### config.mk
export PLATFORM = asap7
export DESIGN_NAME = unidade_controle_geogenius
export DESIGN_NICKNAME = d
export VERILOG_FILES = /design/src/rtl/unidade_controle_geogenius.sv
export SDC_FILE = /design/constraint.sdc
export NUM_CORES = 1
export LEC_CHECK = 0
export ABC_AREA = 1
export BUFFER_PORTS_ARGS = -buffer_cell BUFx2_ASAP7_75t_R
export CAP_MARGIN = 20
export CORE_MARGIN = 1
export CORE_UTILIZATION = 37
export CORNER = TC
export CTS_BUF_LIST = BUFx2_ASAP7_75t_R
export CTS_CLUSTER_DIAMETER = 25
export CTS_CLUSTER_SIZE = 14
export DETAILED_ROUTE_END_ITERATION = 7
export MAX_ROUTING_LAYER = M5
export PLACE_DENSITY = 0.64
export SYNTH_ARGS = -nofsm -noshare
export SYNTH_HDL_FRONTEND = slang
export SYNTH_SLANG_ARGS = --single-unit
### constraint.sdc
# times in ps, capacitances in fF
create_clock -name clock -period 275 [get_ports clock]
set_input_delay 55 -clock clock [delete_from_list [all_inputs] [get_ports clock]]
set_output_delay 55 -clock clock [all_outputs]
set_load 10 [all_outputs]
### src/rtl/unidade_controle_geogenius.sv
// GeoGenius game controller: a Moore FSM that sequences the datapath
// through one game. Each round shows the flag, waits for a button press
// or a timeout, scores the answer and shows the result. After the last
// round it holds the game frozen and exposes the total game time.
//
// state       | code | meaning
// ------------+------+-----------------------------------------------
// INICIAL     |  0   | idle after reset, waits for iniciar
// PREPARA     |  1   | clears every datapath counter/register
// NOVA_RODADA |  2   | clears round state, covers ROM read latency
// ESPERA      |  3   | flag on LEDs, round timer running, waits input
// REGISTRA    |  4   | latches the pressed button
// COMPARA     |  5   | compares latched button with the ROM flag
// ACERTO      |  6   | correct answer, one score increment
// ERRO        |  7   | wrong answer
// TIMEOUT     |  8   | no answer before the round timer expired
// RESULTADO   |  9   | result display timer running, flags held
// PROXIMA     | 10   | advances the round counter once
// FIM         | 11   | game over, shows total game time
module unidade_controle_geogenius #(
  parameter bit ERRO_ENCERRA = 1'b0,
  parameter int NUM_ESTADOS  = 12
) (
  input  logic       clock,
  input  logic       reset,
  input  logic       iniciar,
  input  logic       fez_jogada,
  input  logic       jogada_igual_memoria,
  input  logic       ultima_jogada,
  input  logic       deu_timeout,
  input  logic       fim_timer_resultado,
  output logic       zera_contador_jogada,
  output logic       zera_contador_score,
  output logic       zera_timeout,
  output logic       zera_timer_resultado,
  output logic       zeraR,
  output logic       zera_tempo_de_jogo,
  output logic       conta_jogada,
  output logic       conta_score,
  output logic       conta_timeout,
  output logic       conta_timer_resultado,
  output logic       registraR,
  output logic       liga_led,
  output logic       mostra_tempo_de_jogo,
  output logic       pronto,
  output logic       acertou,
  output logic       errou,
  output logic       timeout,
  output logic [3:0] db_estado
);

  localparam logic [3:0] INICIAL     = 4'd0;
  localparam logic [3:0] PREPARA     = 4'd1;
  localparam logic [3:0] NOVA_RODADA = 4'd2;
  localparam logic [3:0] ESPERA      = 4'd3;
  localparam logic [3:0] REGISTRA    = 4'd4;
  localparam logic [3:0] COMPARA     = 4'd5;
  localparam logic [3:0] ACERTO      = 4'd6;
  localparam logic [3:0] ERRO        = 4'd7;
  localparam logic [3:0] TIMEOUT     = 4'd8;
  localparam logic [3:0] RESULTADO   = 4'd9;
  localparam logic [3:0] PROXIMA     = 4'd10;
  localparam logic [3:0] FIM         = 4'd11;

  // Highest legal code; anything above it is recovered to INICIAL.
  localparam logic [3:0] ULTIMO_ESTADO = 4'(NUM_ESTADOS - 1);

  logic [3:0] estado;
  logic [3:0] proximo_estado;

  // State register with synchronous active-low reset.
  always_ff @(posedge clock) begin
    if (!reset) begin
      estado <= INICIAL;
    end else begin
      estado <= proximo_estado;
    end
  end

  // Next-state logic; fez_jogada wins over a coincident deu_timeout.
  always_comb begin
    proximo_estado = estado;
    if (estado > ULTIMO_ESTADO) begin
      proximo_estado = INICIAL;
    end else begin
      case (estado)
        INICIAL:     if (iniciar) proximo_estado = PREPARA;
        PREPARA:     proximo_estado = NOVA_RODADA;
        NOVA_RODADA: proximo_estado = ESPERA;
        ESPERA: begin
          if (fez_jogada) begin
            proximo_estado = REGISTRA;
          end else if (deu_timeout) begin
            proximo_estado = TIMEOUT;
          end
        end
        REGISTRA:    proximo_estado = COMPARA;
        COMPARA:     proximo_estado = jogada_igual_memoria ? ACERTO : ERRO;
        ACERTO:      proximo_estado = RESULTADO;
        ERRO:        proximo_estado = ERRO_ENCERRA ? FIM : RESULTADO;
        TIMEOUT:     proximo_estado = ERRO_ENCERRA ? FIM : RESULTADO;
        RESULTADO: begin
          if (fim_timer_resultado) begin
            proximo_estado = ultima_jogada ? FIM : PROXIMA;
          end
        end
        PROXIMA:     proximo_estado = NOVA_RODADA;
        FIM:         if (iniciar) proximo_estado = PREPARA;
        default:     proximo_estado = INICIAL;
      endcase
    end
  end

  // Result flags: cleared on entering a new round, set on entering the
  // outcome state and held through RESULTADO/FIM.
  always_ff @(posedge clock) begin
    if (!reset) begin
      acertou <= 1'b0;
      errou   <= 1'b0;
      timeout <= 1'b0;
    end else begin
      case (proximo_estado)
        NOVA_RODADA: begin
          acertou <= 1'b0;
          errou   <= 1'b0;
          timeout <= 1'b0;
        end
        ACERTO:  acertou <= 1'b1;
        ERRO:    errou   <= 1'b1;
        TIMEOUT: timeout <= 1'b1;
        default: ;
      endcase
    end
  end

  // Control outputs decoded purely from the current state.
  always_comb begin
    zera_contador_jogada  = 1'b0;
    zera_contador_score   = 1'b0;
    zera_timeout          = 1'b0;
    zera_timer_resultado  = 1'b0;
    zeraR                 = 1'b0;
    zera_tempo_de_jogo    = 1'b0;
    conta_jogada          = 1'b0;
    conta_score           = 1'b0;
    conta_timeout         = 1'b0;
    conta_timer_resultado = 1'b0;
    registraR             = 1'b0;
    liga_led              = 1'b0;
    mostra_tempo_de_jogo  = 1'b0;
    pronto                = 1'b0;
    case (estado)
      PREPARA: begin
        zera_contador_jogada = 1'b1;
        zera_contador_score  = 1'b1;
        zera_timeout         = 1'b1;
        zera_timer_resultado = 1'b1;
        zeraR                = 1'b1;
        zera_tempo_de_jogo   = 1'b1;
      end
      NOVA_RODADA: begin
        zera_timeout         = 1'b1;
        zeraR                = 1'b1;
        zera_timer_resultado = 1'b1;
      end
      ESPERA: begin
        liga_led      = 1'b1;
        conta_timeout = 1'b1;
      end
      REGISTRA: begin
        registraR = 1'b1;
        liga_led  = 1'b1;
      end
      COMPARA:   liga_led              = 1'b1;
      ACERTO:    conta_score           = 1'b1;
      RESULTADO: conta_timer_resultado = 1'b1;
      PROXIMA:   conta_jogada          = 1'b1;
      FIM: begin
        pronto               = 1'b1;
        mostra_tempo_de_jogo = 1'b1;
      end
      default: ;
    endcase
  end

  assign db_estado = estado;

endmodule

== Word-level counts from Yosys, hierarchy flattened ==
Index checks and enable logic that the tools add are counted.

* Register bits after elaboration: 7
* Bits of input ports: 8
* Output and inout bits: 21
* Word-level logic and storage cells: 49

* Magnitude comparators: 1
* Equal/unequal tests: 15
* Mux-type cells: 20
* Reductions and logical operators: 9

{| class="wikitable"
|+ Operators by type and width
! operator !! number
|-
| case mux 4 bit (8 select lines) || 1
|-
| == test 4 x 3 -> 1 bit (second input constant) || 6
|-
| == test 4 bit (second input constant) || 5
|-
| two-way mux 4 bit || 5
|-
| == test 4 x 2 -> 1 bit (second input constant) || 3
|-
| two-way mux 1 bit || 11
|-
| case mux 1 bit (2 select lines) || 3
|-
| nonzero test 2 bit || 3
|-
| OR reduction 2 bit || 3
|-
| OR reduction 3 bit || 2
|-
| == test 4 x 1 -> 1 bit (second input constant) || 1
|-
| greater-than comparator 4 bit (second input constant) || 1
|-
| zero test 4 bit || 1
|}

== Logic depth before layout (Yosys ltp) ==
Gate-level depths: netlist of the first run.

* Depth after elaboration: 6
* Mapped depth: 9
* Mapped depth without buffers: 8

== Worst setup path before layout of the first run ==
OpenSTA, ideal clock, no wires.

* Path type: register -> output
* Start point: register estado[2], in the netlist db_estado[2]
* End point: output pronto
* Arrival time: 258.6 ps
* Path slack: -38.6 ps
* Stages on the path, launching flop included: 6
* Path through: DFFHQNx1 -> INVx4 -> NOR2x2 -> NAND2x1 -> INVx1 -> BUFx2

* Cells in the longest elaborated chain, start to end: 2

{| class="wikitable"
|+ Ends and longest elaborated chain
! item !! line !! text
|-
| from (decl) || 68 || <nowiki>logic [3:0] estado;</nowiki>
|-
| from (signal assigned) || 76 || <nowiki>estado <= proximo_estado;</nowiki>
|-
| == test 4 bit || - ||
|-
| two-way mux 1 bit || - ||
|-
| to (decl) || 45 || <nowiki>output logic pronto,</nowiki>
|}

Every way passes these cells.

== Worst setup path in the final report of the first run ==
* Start point: register estado[1], in the netlist db_estado[1]
* End point: output liga_led

* Cells in the longest elaborated chain, start to end: 3
* Elaborated cells between the ends (all ways): 5
* Classes of those cells: eq/ne: 3; mux: 1; reduce/logical: 1

{| class="wikitable"
|+ Ends and longest elaborated chain
! item !! line !! text
|-
| == test 4 x 3 -> 1 bit / == test 4 x 2 -> 1 bit (equally long branches) || 152 || <nowiki>case (estado)</nowiki>
|-
| OR reduction 3 bit (no line) * || - ||
|-
| two-way mux 1 bit * || 152 ||
|-
| to (decl) || 43 || <nowiki>output logic liga_led,</nowiki>
|}

Mark *: on every way between the ends. The rest lies on a longest branch, timed or not.

==> impl_metrics.csv, run 1 <==
group,metric,value,unit
power_and_ir_drop,total_power,304.7,uW
timing,grt_setup_unrepaired,"true",
floorplanning,die_x,7.076,um
timing,fin_ws,-2.277,ps
yosys,synth-seq-area-share,21.41,%
floorplanning,fp.coreArea,24.41,um^2
floorplanning,die_h,7.076,um
yosys,syn_area,9.535,um^2
timing,tightestPinTransition,76.36,ps
clock_network,ctsHoldBuffers,0,
placement,io_buffer_count,28,
worst_setup_path,cp_max_fo,3,
global_routing,top_usage_layer,"M3",
global_routing,grt_pass1_vias,805,
finish,diodes,0,
timing,slew_violations,0,
finish,nets,130,
global_routing,grt_util_m3,10.64,%
worst_setup_path,endpoint_kind,"output port",
outcome,violations,"negative setup slack",
power_and_ir_drop,p_per_area,20830,mW/mm^2
yosys,yosysWarnings,1,
placement,gp_congestion,0.5401,
yosys,syn_nets,91,
timing,fmax,3607,MHz
timing,hold_viol,0,
routing,vias,756,
yosys,ys_async_sr_fraction,0,%
global_routing,overflow,0,
power_and_ir_drop,leakage,17.25,nW
worst_setup_path,reg2reg_slack,22,ps
yosys,netlist.area_leader.share,21.41,%
clock_network,cts.sinks,7,
routing,vias_per_cell,4.815,
floorplanning,rows,18,
placement,place_area,12.15,um^2
routing,detail-route-antenna-nets,0,
worst_hold_path,hp-class,"input port to flop",
timing,setup_viol,4,
routing,drt-pass1-iter-count,2,
worst_setup_path,worst_ep_arrival_time,222,ps
placement,dp_cells,142,
timing,skew,1.709,ps
global_routing,grt_first_pass_wirelength,334,um
finish,area_growth,53.37,%
routing,drc_errors,0,
clock_network,cts_buffers,3,
floorplanning,initial_core_util,39.07,%
yosys,synth_area_leaders,"DFFHQNx1 (21%), NOR2x1 (12%), NAND2x1 (10%)",
clock_network,root_buffer,"BUFx2",
flow_run,cap_violations,0,
floorplanning,ios,29,
global_routing,grtUsagem2,9.910,%
power_and_ir_drop,ir_worst_vdd,0.01263,V
clock_network,cts_max_path_buffers,2,
timing,final.min_clock_period,277.3,ps
yosys,yosys_register_bits,7,
clock_network,cts_tree,"built",
finish,final_cells,157,
clock_network,cts-htree-levels,1,
routing,wl_per_cell,1.242,um
yosys,synth_ff_type,"DFFHQNx1",
yosys,syn_inst,83,
routing,drt_iter0_drc,13,
placement,hpwlAfterDp,163.5,um
finish,layout-drive-gt1-share,57.85,%
global_routing,grt_usage,6.703,%
outcome,status,"complete, but fails checks",
clock_network,clk_latency,37,ps
global_routing,grt_max_degree,7,
yosys,ys_types,23,
worst_setup_path,criticalPathCategory,"flop to output port",
clock_network,cts.clk_slew.worst_paths,16,ps
timing,period_share,100.8,%
timing,slew_headroom,76.14,%
yosys,synth.avg_cell_area,0.1149,um^2
routing,finalWirelength,195,um
yosys,yosysTopAreaCell,"DFFHQNx1",
finish,final_area,14.62,um^2
floorplanning,die_area,50.07,um^2
worst_setup_path,cp-start-kind,"flop",
global_routing,grtUsagem4,3.172,%
worst_setup_path,required,220,ps
-- state kept, by name (all words and copies together), names as in the netlist --
name and flops:
db_estado 4, acertou 1, errou 1, timeout 1
-- what timing repair did --
item | 4_1_cts | 5_1_grt
pin swaps | 3 | 5
resized for setup | 24 | 18
setup buffers | 6 | 5
endpoints found under the setup margin | 12 | 13
-- path summary, 6_finish.rpt --
check / cells past startpoint / to / start
setup reg to reg: 9 / acertou$_SDFFE_PN0P_ / db_estado[3]$_SDFF_PN0_
hold / removal: 2 / db_estado[2]$_SDFF_PN0_ / reset
hold reg to reg: 3 / timeout$_SDFFE_PN0P_ / timeout$_SDFFE_PN0P_
setup / recovery: 5 / liga_led / db_estado[1]$_SDFF_PN0_
-- cell type report --
cell class | count | area, um^2
multi-input combinational | 56 | 6.299
fill | 138 | 9.783
timing repair buffer | 40 | 4.039
tap | 36 | 1.050
sequential | 7 | 2.100
clock buffer | 4 | 0.2916
inverter | 14 | 0.8456
-- synth_stat cells, types with 2 or more instances --
master,number
NAND3x1,3
AO21x1,2
NOR2x2,4
AND2x4,2
AOI21x1,8
AND2x2,3
NOR2x1,13
DFFHQNx1,7
INVx4,2
NAND2x1,11
NAND2x2,3
INVx1,10
BUFx2,5
-- through the flow --
stage / hold slack, ps / worst slack [ps] / util, % / TNS (ps)
5_1_grt: 32.46 / -8.332 / 59.92 / -47.38
4_1_cts: 33.44 / -7.056 / 56.27 / -39.78
2_1_floorplan: 54.09 / -4.307 / - / -9.292
3_5_place_dp: 69.60 / 18.42 / 49.76 / 0
3_3_place_gp: 69.67 / 19.61 / 49.76 / 0
6_report: 33.90 / -2.277 / 59.92 / -5.310
-- layout by cell type (no fill, tap or decap), types with 2 or more instances in the layout --
cell type  count
BUFx6f        12
AND2x4         3
DFFHQNx2       4
NAND3x1        3
BUFx3         11
NOR2x2         5
INVx1          9
BUFx4f         2
DFFHQNx1       3
BUFx2         19
NOR2x1        12
NAND2x2        5
AND2x2         2
AOI21x1        8
NAND2x1        9
INVx4          2
-- worst max-delay path, stage by stage, from the launching register on --
cell and delay (ps):
DFFHQNx2 79, NOR2x1 33, AND2x4 26, INVx2 10, NAND2x2 12, BUFx6f 24
-- report_power, final --
group / leakage, nW / switching, mW / total (mW) / internal [mW]
logic: 15.2 / 0.144 / 0.229 / 0.0844
clock network: 0.273 / 0.0121 / 0.0268 / 0.0147
registers: 1.76 / 0.00965 / 0.0490 / 0.0394
total: 17.3 / 0.166 / 0.305 / 0.138
-- cells by family (layout without fill, tap and decap cells) --
logic type | count (synthesis) | in the layout | share of synthesized area, %
AND/OR/NAND/NOR | 44 | 44 | 48.47
buffers and inverters | 20 | 58 | 15.14
AO/OA/AOI/OAI | 12 | 12 | 14.98
flip-flops | 7 | 7 | 21.41
-- per-layer routing --
metal	routed length, um	vias up	share of wire [%]
M7	0	-	0
M6	0	0	0
M5	8	0	4.1
M4	13	16	6.7
M3	96	36	49
M2	77	376	39
M1	-	328	-
No activity file was read; power rests on OpenSTA's default activity.
==> run 2: changes to the inputs <==
--- a/config.mk
+++ b/config.mk
@@ -5,7 +5,6 @@
 export SDC_FILE = /design/constraint.sdc
 export NUM_CORES = 1
 export LEC_CHECK = 0
-export ABC_AREA = 1
 export BUFFER_PORTS_ARGS = -buffer_cell BUFx2_ASAP7_75t_R
 export CAP_MARGIN = 20
 export CORE_MARGIN = 1
@@ -16,7 +15,8 @@
 export CTS_CLUSTER_SIZE = 14
 export DETAILED_ROUTE_END_ITERATION = 7
 export MAX_ROUTING_LAYER = M5
-export PLACE_DENSITY = 0.64
+export PLACE_DENSITY = 0.65
+export SKIP_CTS_REPAIR_TIMING = 1
 export SYNTH_ARGS = -nofsm -noshare
 export SYNTH_HDL_FRONTEND = slang
 export SYNTH_SLANG_ARGS = --single-unit
==> run 2 against run 1 <==
  * The flow still finishes with violations (negative setup slack)
  * Non-clock buffer count stayed put
  * Register-to-register slack worse by 2 ps
  * Power is 27% lower
  * First-iteration DRC count is 46% higher
  * Cell area is 12% lower
  * Clock power is 4% lower
  * Die area is 8.0% lower
  * Routed wire length is 2.1% lower
  * Sequential share of layout area is 1.8 points higher
  * Area after synthesis is 11% lower
  * Highest routed layer unchanged
==> impl_metrics.csv, run 2 <==
group,metric,value,unit
outcome,status,"complete, but fails checks",
outcome,violations,"negative setup slack",
global_routing,grt_pass1_vias,753,
routing,drt-pass1-iter-count,2,
timing,tightestPinTransition,51.25,ps
global_routing,grt_usage,6.993,%
timing,period_share,101.0,%
worst_setup_path,worst-path-buf-inv,2,
finish,largest_reg_flops,4,
worst_setup_path,cp_cell_sequence,"INVx3 -> AND2x2 -> AND3x2 -> BUFx6f",
clock_network,cts_buffers,3,
worst_setup_path,cp_top_family,"flip-flops",
power_and_ir_drop,leakage,15.31,nW
floorplanning,die_area,46.08,um^2
global_routing,grt_first_pass_wirelength,302,um
finish,layout_common_cells,"BUFx2 (19), BUFx3 (14), AND3x1 (13), BUFx6f (11), INVx1 (9)",
clock_network,cts_tree,"built",
finish,mostFrequentLayoutCell,"BUFx2",
global_routing,grt_max_degree,9,
timing,skew,1.911,ps
yosys,syn_nets,88,
power_and_ir_drop,ir_worst_vdd,0.006033,V
yosys,synth.avg_cell_area,0.1061,um^2
timing,hold_viol,0,
clock_network,cts-htree-levels,1,
routing,drt_iter0_drc,19,
worst_setup_path,crit_slowest_cell,"DFFHQNx2",
yosys,yosys_register_bits,7,
flow_run,cap_violations,0,
floorplanning,rows,17,
finish,diodes,0,
timing,grt_setup_unrepaired,"true",
routing,finalWirelength,191,um
placement,hpwlAfterDp,154.6,um
clock_network,cts.sinks,7,
placement,io_buffer_count,28,
routing,vias_per_cell,5.412,
finish,layout-drive-gt1-share,60.53,%
floorplanning,die_x,6.788,um
floorplanning,die_h,6.788,um
floorplanning,fp.coreArea,21.81,um^2
finish,nets,123,
routing,detail-route-antenna-nets,0,
yosys,syn_area,8.486,um^2
power_and_ir_drop,total_power,222.7,uW
global_routing,top_usage_layer,"M2",
finish,area_growth,52.23,%
yosys,syn_inst,80,
yosys,yosysWarnings,1,
timing,slew_violations,0,
routing,vias,801,
worst_setup_path,criticalPathCategory,"flop to output port",
global_routing,overflow,0,
yosys,synth.most_common_cell,"AND3x1",
timing,slew_headroom,83.98,%
global_routing,grt_util_m3,9.527,%
finish,final_cells,148,
floorplanning,initial_core_util,38.91,%
clock_network,cts_max_path_buffers,2,
timing,setup_viol,4,
placement,post-place-ws,20.21,ps
yosys,synth-seq-area-share,24.05,%
yosys,ys_types,23,
yosys,synth_area_leaders,"DFFHQNx1 (24%), AND3x1 (16%), NOR2x1 (6.2%)",
worst_setup_path,required,220,ps
yosys,netlist.area_leader.share,24.05,%
worst_setup_path,endpoint_kind,"output port",
worst_hold_path,hp-class,"input port to flop",
power_and_ir_drop,p_per_area,17240,mW/mm^2
routing,wl_per_cell,1.291,um
global_routing,grtUsagem4,3.080,%
clock_network,root_buffer,"BUFx2",
timing,final.min_clock_period,277.7,ps
yosys,ys_async_sr_fraction,0,%
yosys,yosysTopAreaCell,"DFFHQNx1",
yosys,synth_commonest_cells,"AND3x1 (16), INVx1 (9), DFFHQNx1 (7), BUFx2 (6), NOR2x1 (6)",
routing,drc_errors,0,
clock_network,clk_latency,37,ps
global_routing,grtUsagem2,11.20,%
worst_setup_path,cp-start-kind,"flop",
placement,dp_cells,139,
worst_setup_path,slowest_delay,76,ps
timing,fin_ws,-2.727,ps
worst_setup_path,worst_ep_arrival_time,223,ps
worst_setup_path,cp_max_fo,6,
clock_network,cts.clk_slew.worst_paths,15,ps
floorplanning,ios,29,
timing,fmax,3601,MHz
placement,gp_congestion,0.4979,
yosys,synth_ff_type,"DFFHQNx1",
==> run 2: kinds of logic after synthesis <==
family                    synth area share (%)
buffers and inverters                    18.38
xor gates and xnor gates                 1.890
and+or+nand+nor                          33.85
AOI/OAI and AO/OA                        21.82
DFF                                      24.05
==> run 2: worst reg2reg max path, stage delays in order (launching register included) <==
cell	delay, ps
DFFHQNx2	76
INVx3	19
BUFx3	21
BUFx3	16
BUFx3	18
AND3x1	28
OA21x2	29
INVx1	10
AO33x2	37
==> run 2: per-layer routing <==
layer  wire (um)  up-vias
M7             0        -
M5            11        0
M1             -      329
M3            89       56
M2            71      397
M6             0        0
M4            19       19
==> run 2: worst paths after layout <==
check | startpoint | to | slack (ps) | cells past startpoint
worst max register to register | db_estado[0]$_SDFF_PN0_ | acertou$_SDFFE_PN0P_ | 19 | 8
worst min-delay path | reset | db_estado[3]$_SDFF_PN0_ | 42 | 2
worst max-delay path | db_estado[0]$_SDFF_PN0_ | zera_contador_score | -3 | 4
worst min register to register | acertou$_SDFFE_PN0P_ | acertou$_SDFFE_PN0P_ | 70 | 2
==> run 2: report_power, final <==
part	total, mW	leakage, nW	internal [mW]	switching (mW)
sequential	0.0423	1.71	0.0362	0.00606
combinational	0.155	13.3	0.0641	0.0907
clock	0.0256	0.273	0.0146	0.0110
==> run 2: per-stage QoR <==
stage	area [um^2]	hold WS (ps)	utilization, %	setup TNS, ps
2_1_floorplan	8.573	58.09	-	-14.58
3_3_place_gp	11.31	69.34	51.87	0
3_5_place_dp	11.31	70.28	51.87	0
4_1_cts	11.61	43.83	53.21	-135.1
5_1_grt	12.92	41.17	59.22	-64.57
6_report	12.92	41.91	59.22	-9.881
==> run 2: cell type report <==
| cell class | count | area (um^2) |
|---|---|---|
| Timing Repair Buffer | 40 | 3.922 |
| Multi-Input combinational cell | 50 | 4.928 |
| Fill cell | 141 | 8.894 |
| Clock buffer | 4 | 0.2916 |
| Sequential cell | 7 | 2.085 |
| Tap cell | 34 | 0.9914 |
| Inverter | 13 | 0.6998 |
==> run 3: changes to the inputs <==
--- a/config.mk
+++ b/config.mk
@@ -5,6 +5,7 @@
 export SDC_FILE = /design/constraint.sdc
 export NUM_CORES = 1
 export LEC_CHECK = 0
+export ABC_AREA = 1
 export BUFFER_PORTS_ARGS = -buffer_cell BUFx2_ASAP7_75t_R
 export CAP_MARGIN = 20
 export CORE_MARGIN = 1
@@ -15,7 +16,7 @@
 export CTS_CLUSTER_SIZE = 14
 export DETAILED_ROUTE_END_ITERATION = 7
 export MAX_ROUTING_LAYER = M5
-export PLACE_DENSITY = 0.65
+export PLACE_DENSITY = 0.74
 export SKIP_CTS_REPAIR_TIMING = 1
 export SYNTH_ARGS = -nofsm -noshare
 export SYNTH_HDL_FRONTEND = slang
==> run 3 against run 2 <==
  * The flow still finishes with violations (negative setup slack)
  * Critical path depth grew 1
  * Clock skew is essentially flat
  * Global-route usage shrank 1.1 points
  * Utilization grew 2.5 points
  * Critical path type unchanged
  * Cell area grew 17%
  * Routed wire length grew 12%
  * Worst hold slack lost 8.6 ps
  * Combinational power grew 52%
  * Count of clock-buffer cells in the layout is the same
  * Power grew 41%
==> impl_metrics.csv, run 3 (same netlist as run 1, synthesis figures left out) <==
group,metric,value,unit
timing,fmax,3596,MHz
routing,wl_per_cell,1.331,um
clock_network,cts_buffers,3,
clock_network,root_buffer,"BUFx2",
timing,slew_violations,0,
routing,vias,808,
timing,hold_viol,0,
clock_network,cts.clk_slew.worst_paths,15,ps
clock_network,cts.sinks,7,
worst_setup_path,criticalPathCategory,"flop to output port",
worst_hold_path,hp-class,"input port to flop",
routing,finalWirelength,213,um
floorplanning,fp.coreArea,24.41,um^2
power_and_ir_drop,ir_worst_vdd,0.008971,V
routing,wl_m4,16,um
worst_setup_path,cp_max_fo,4,
finish,diodes,0,
finish,layout_common_cells,"BUFx2 (19), BUFx3 (15), BUFx6f (13), NOR2x1 (11), INVx1 (9)",
finish,layout-drive-gt1-share,61.29,%
floorplanning,ios,29,
routing,m2_length,75,um
outcome,violations,"negative setup slack",
worst_setup_path,worst_ep_arrival_time,223,ps
routing,vias_per_cell,5.050,
timing,tns,-11.71,ps
global_routing,grt_max_degree,7,
timing,fin_ws,-3.082,ps
power_and_ir_drop,p_per_area,20770,mW/mm^2
finish,mostFrequentLayoutCell,"BUFx2",
outcome,status,"complete, but fails checks",
placement,post-place-ws,12.82,ps
floorplanning,die_h,7.076,um
floorplanning,rows,18,
routing,detail-route-antenna-nets,0,
clock_network,clk_latency,37,ps
finish,register_area,2.100,um^2
global_routing,grt_pass1_vias,740,
finish,largest_reg_flops,4,
routing,drt-pass1-iter-count,1,
timing,skew,1.934,ps
routing,drc_errors,0,
placement,dp_cells,142,
placement,hpwlAfterDp,161,um
finish,final_area,15.08,um^2
routing,drt_iter0_drc,0,
floorplanning,die_x,7.076,um
flow_run,cap_violations,0,
worst_setup_path,cp-start-kind,"flop",
clock_network,cts-htree-levels,1,
clock_network,cts_max_path_buffers,2,
timing,tightestPinTransition,76.03,ps
placement,gp_congestion,0.5669,
timing,setup_viol,4,
clock_network,cts_tree,"built",
finish,area_growth,58.11,%
worst_setup_path,required,220,ps
global_routing,overflow,0,
timing,final.min_clock_period,278.1,ps
finish,final_cells,160,
timing,period_share,101.1,%
finish,nets,133,
timing,slew_headroom,76.24,%
timing,grt_setup_unrepaired,"true",
placement,place_area,12.15,um^2
finish,filler_cell_count,140,
routing,m3_wirelength,112,um
placement,io_buffer_count,28,
floorplanning,initial_core_util,39.07,%
worst_setup_path,endpoint_kind,"output port",
global_routing,grt_usage,5.890,%
global_routing,grt_first_pass_wirelength,296,um
finish,multi_input_area,6.474,um^2
timing,hold_ws,33.36,ps
power_and_ir_drop,leakage,18.12,nW
floorplanning,die_area,50.07,um^2
-- run 3: changes by cell type in the layout (fill, tap and decap cells not counted), moves of 3 or more --
cell	before	now
NAND3x1	0	3
AOI21x1	0	8
NAND2x1	1	7
NOR2x1	6	11
AO21x1	5	1
NOR2x2	0	6
AND2x2	5	2
AND3x2	3	0
NAND2x2	0	7
OA21x2	5	0
AND3x1	13	1
-- run 3: stage by stage --
stage	power (mW)	utilization [%]
final	0.3131	61.77
after global routing	0.3216	61.77
after CTS	0.2615	50.96
after detailed placement	0.2358	49.76
after global placement	0.2353	49.76
after floorplan	0.2199	-
-- run 3: layout make-up --
type                       count  area share [%]
multi-input combinational     56           42.94
tap                           36           6.963
sequential                     7           13.93
inverter                      14           5.706
timing repair buffer          43           28.53
clock buffer                   4           1.934
-- run 3: where the power goes --
group,internal [mW],leakage [nW],switching [mW]
clock network,0.0146,0.273,0.0116
registers,0.0395,1.76,0.0110
logic,0.0890,16.1,0.147
total,0.143,18.1,0.170
-- run 3: routing by layer --
layer,track usage (%),share of wire (%)
M2,9.617,35
M7,-,0
M4,2.087,7.5
M5,1.792,4.2
M3,8.676,53
M6,-,0
-- run 3: worst paths after layout --
path	from	end	slack, ps	cells after the start
min	reset	db_estado[2]$_SDFF_PN0_	33	2
max	db_estado[1]$_SDFF_PN0_	zeraR	-3	5
min reg2reg	timeout$_SDFFE_PN0P_	timeout$_SDFFE_PN0P_	70	3
max reg2reg	db_estado[1]$_SDFF_PN0_	acertou$_SDFFE_PN0P_	35	8
-- run 3: worst max-delay path: stages (launching register included) --
cell and delay (ps):
DFFHQNx2 79, INVx8 13, NAND2x2 16, NOR2x2 15, AO21x2 34, BUFx6f 26
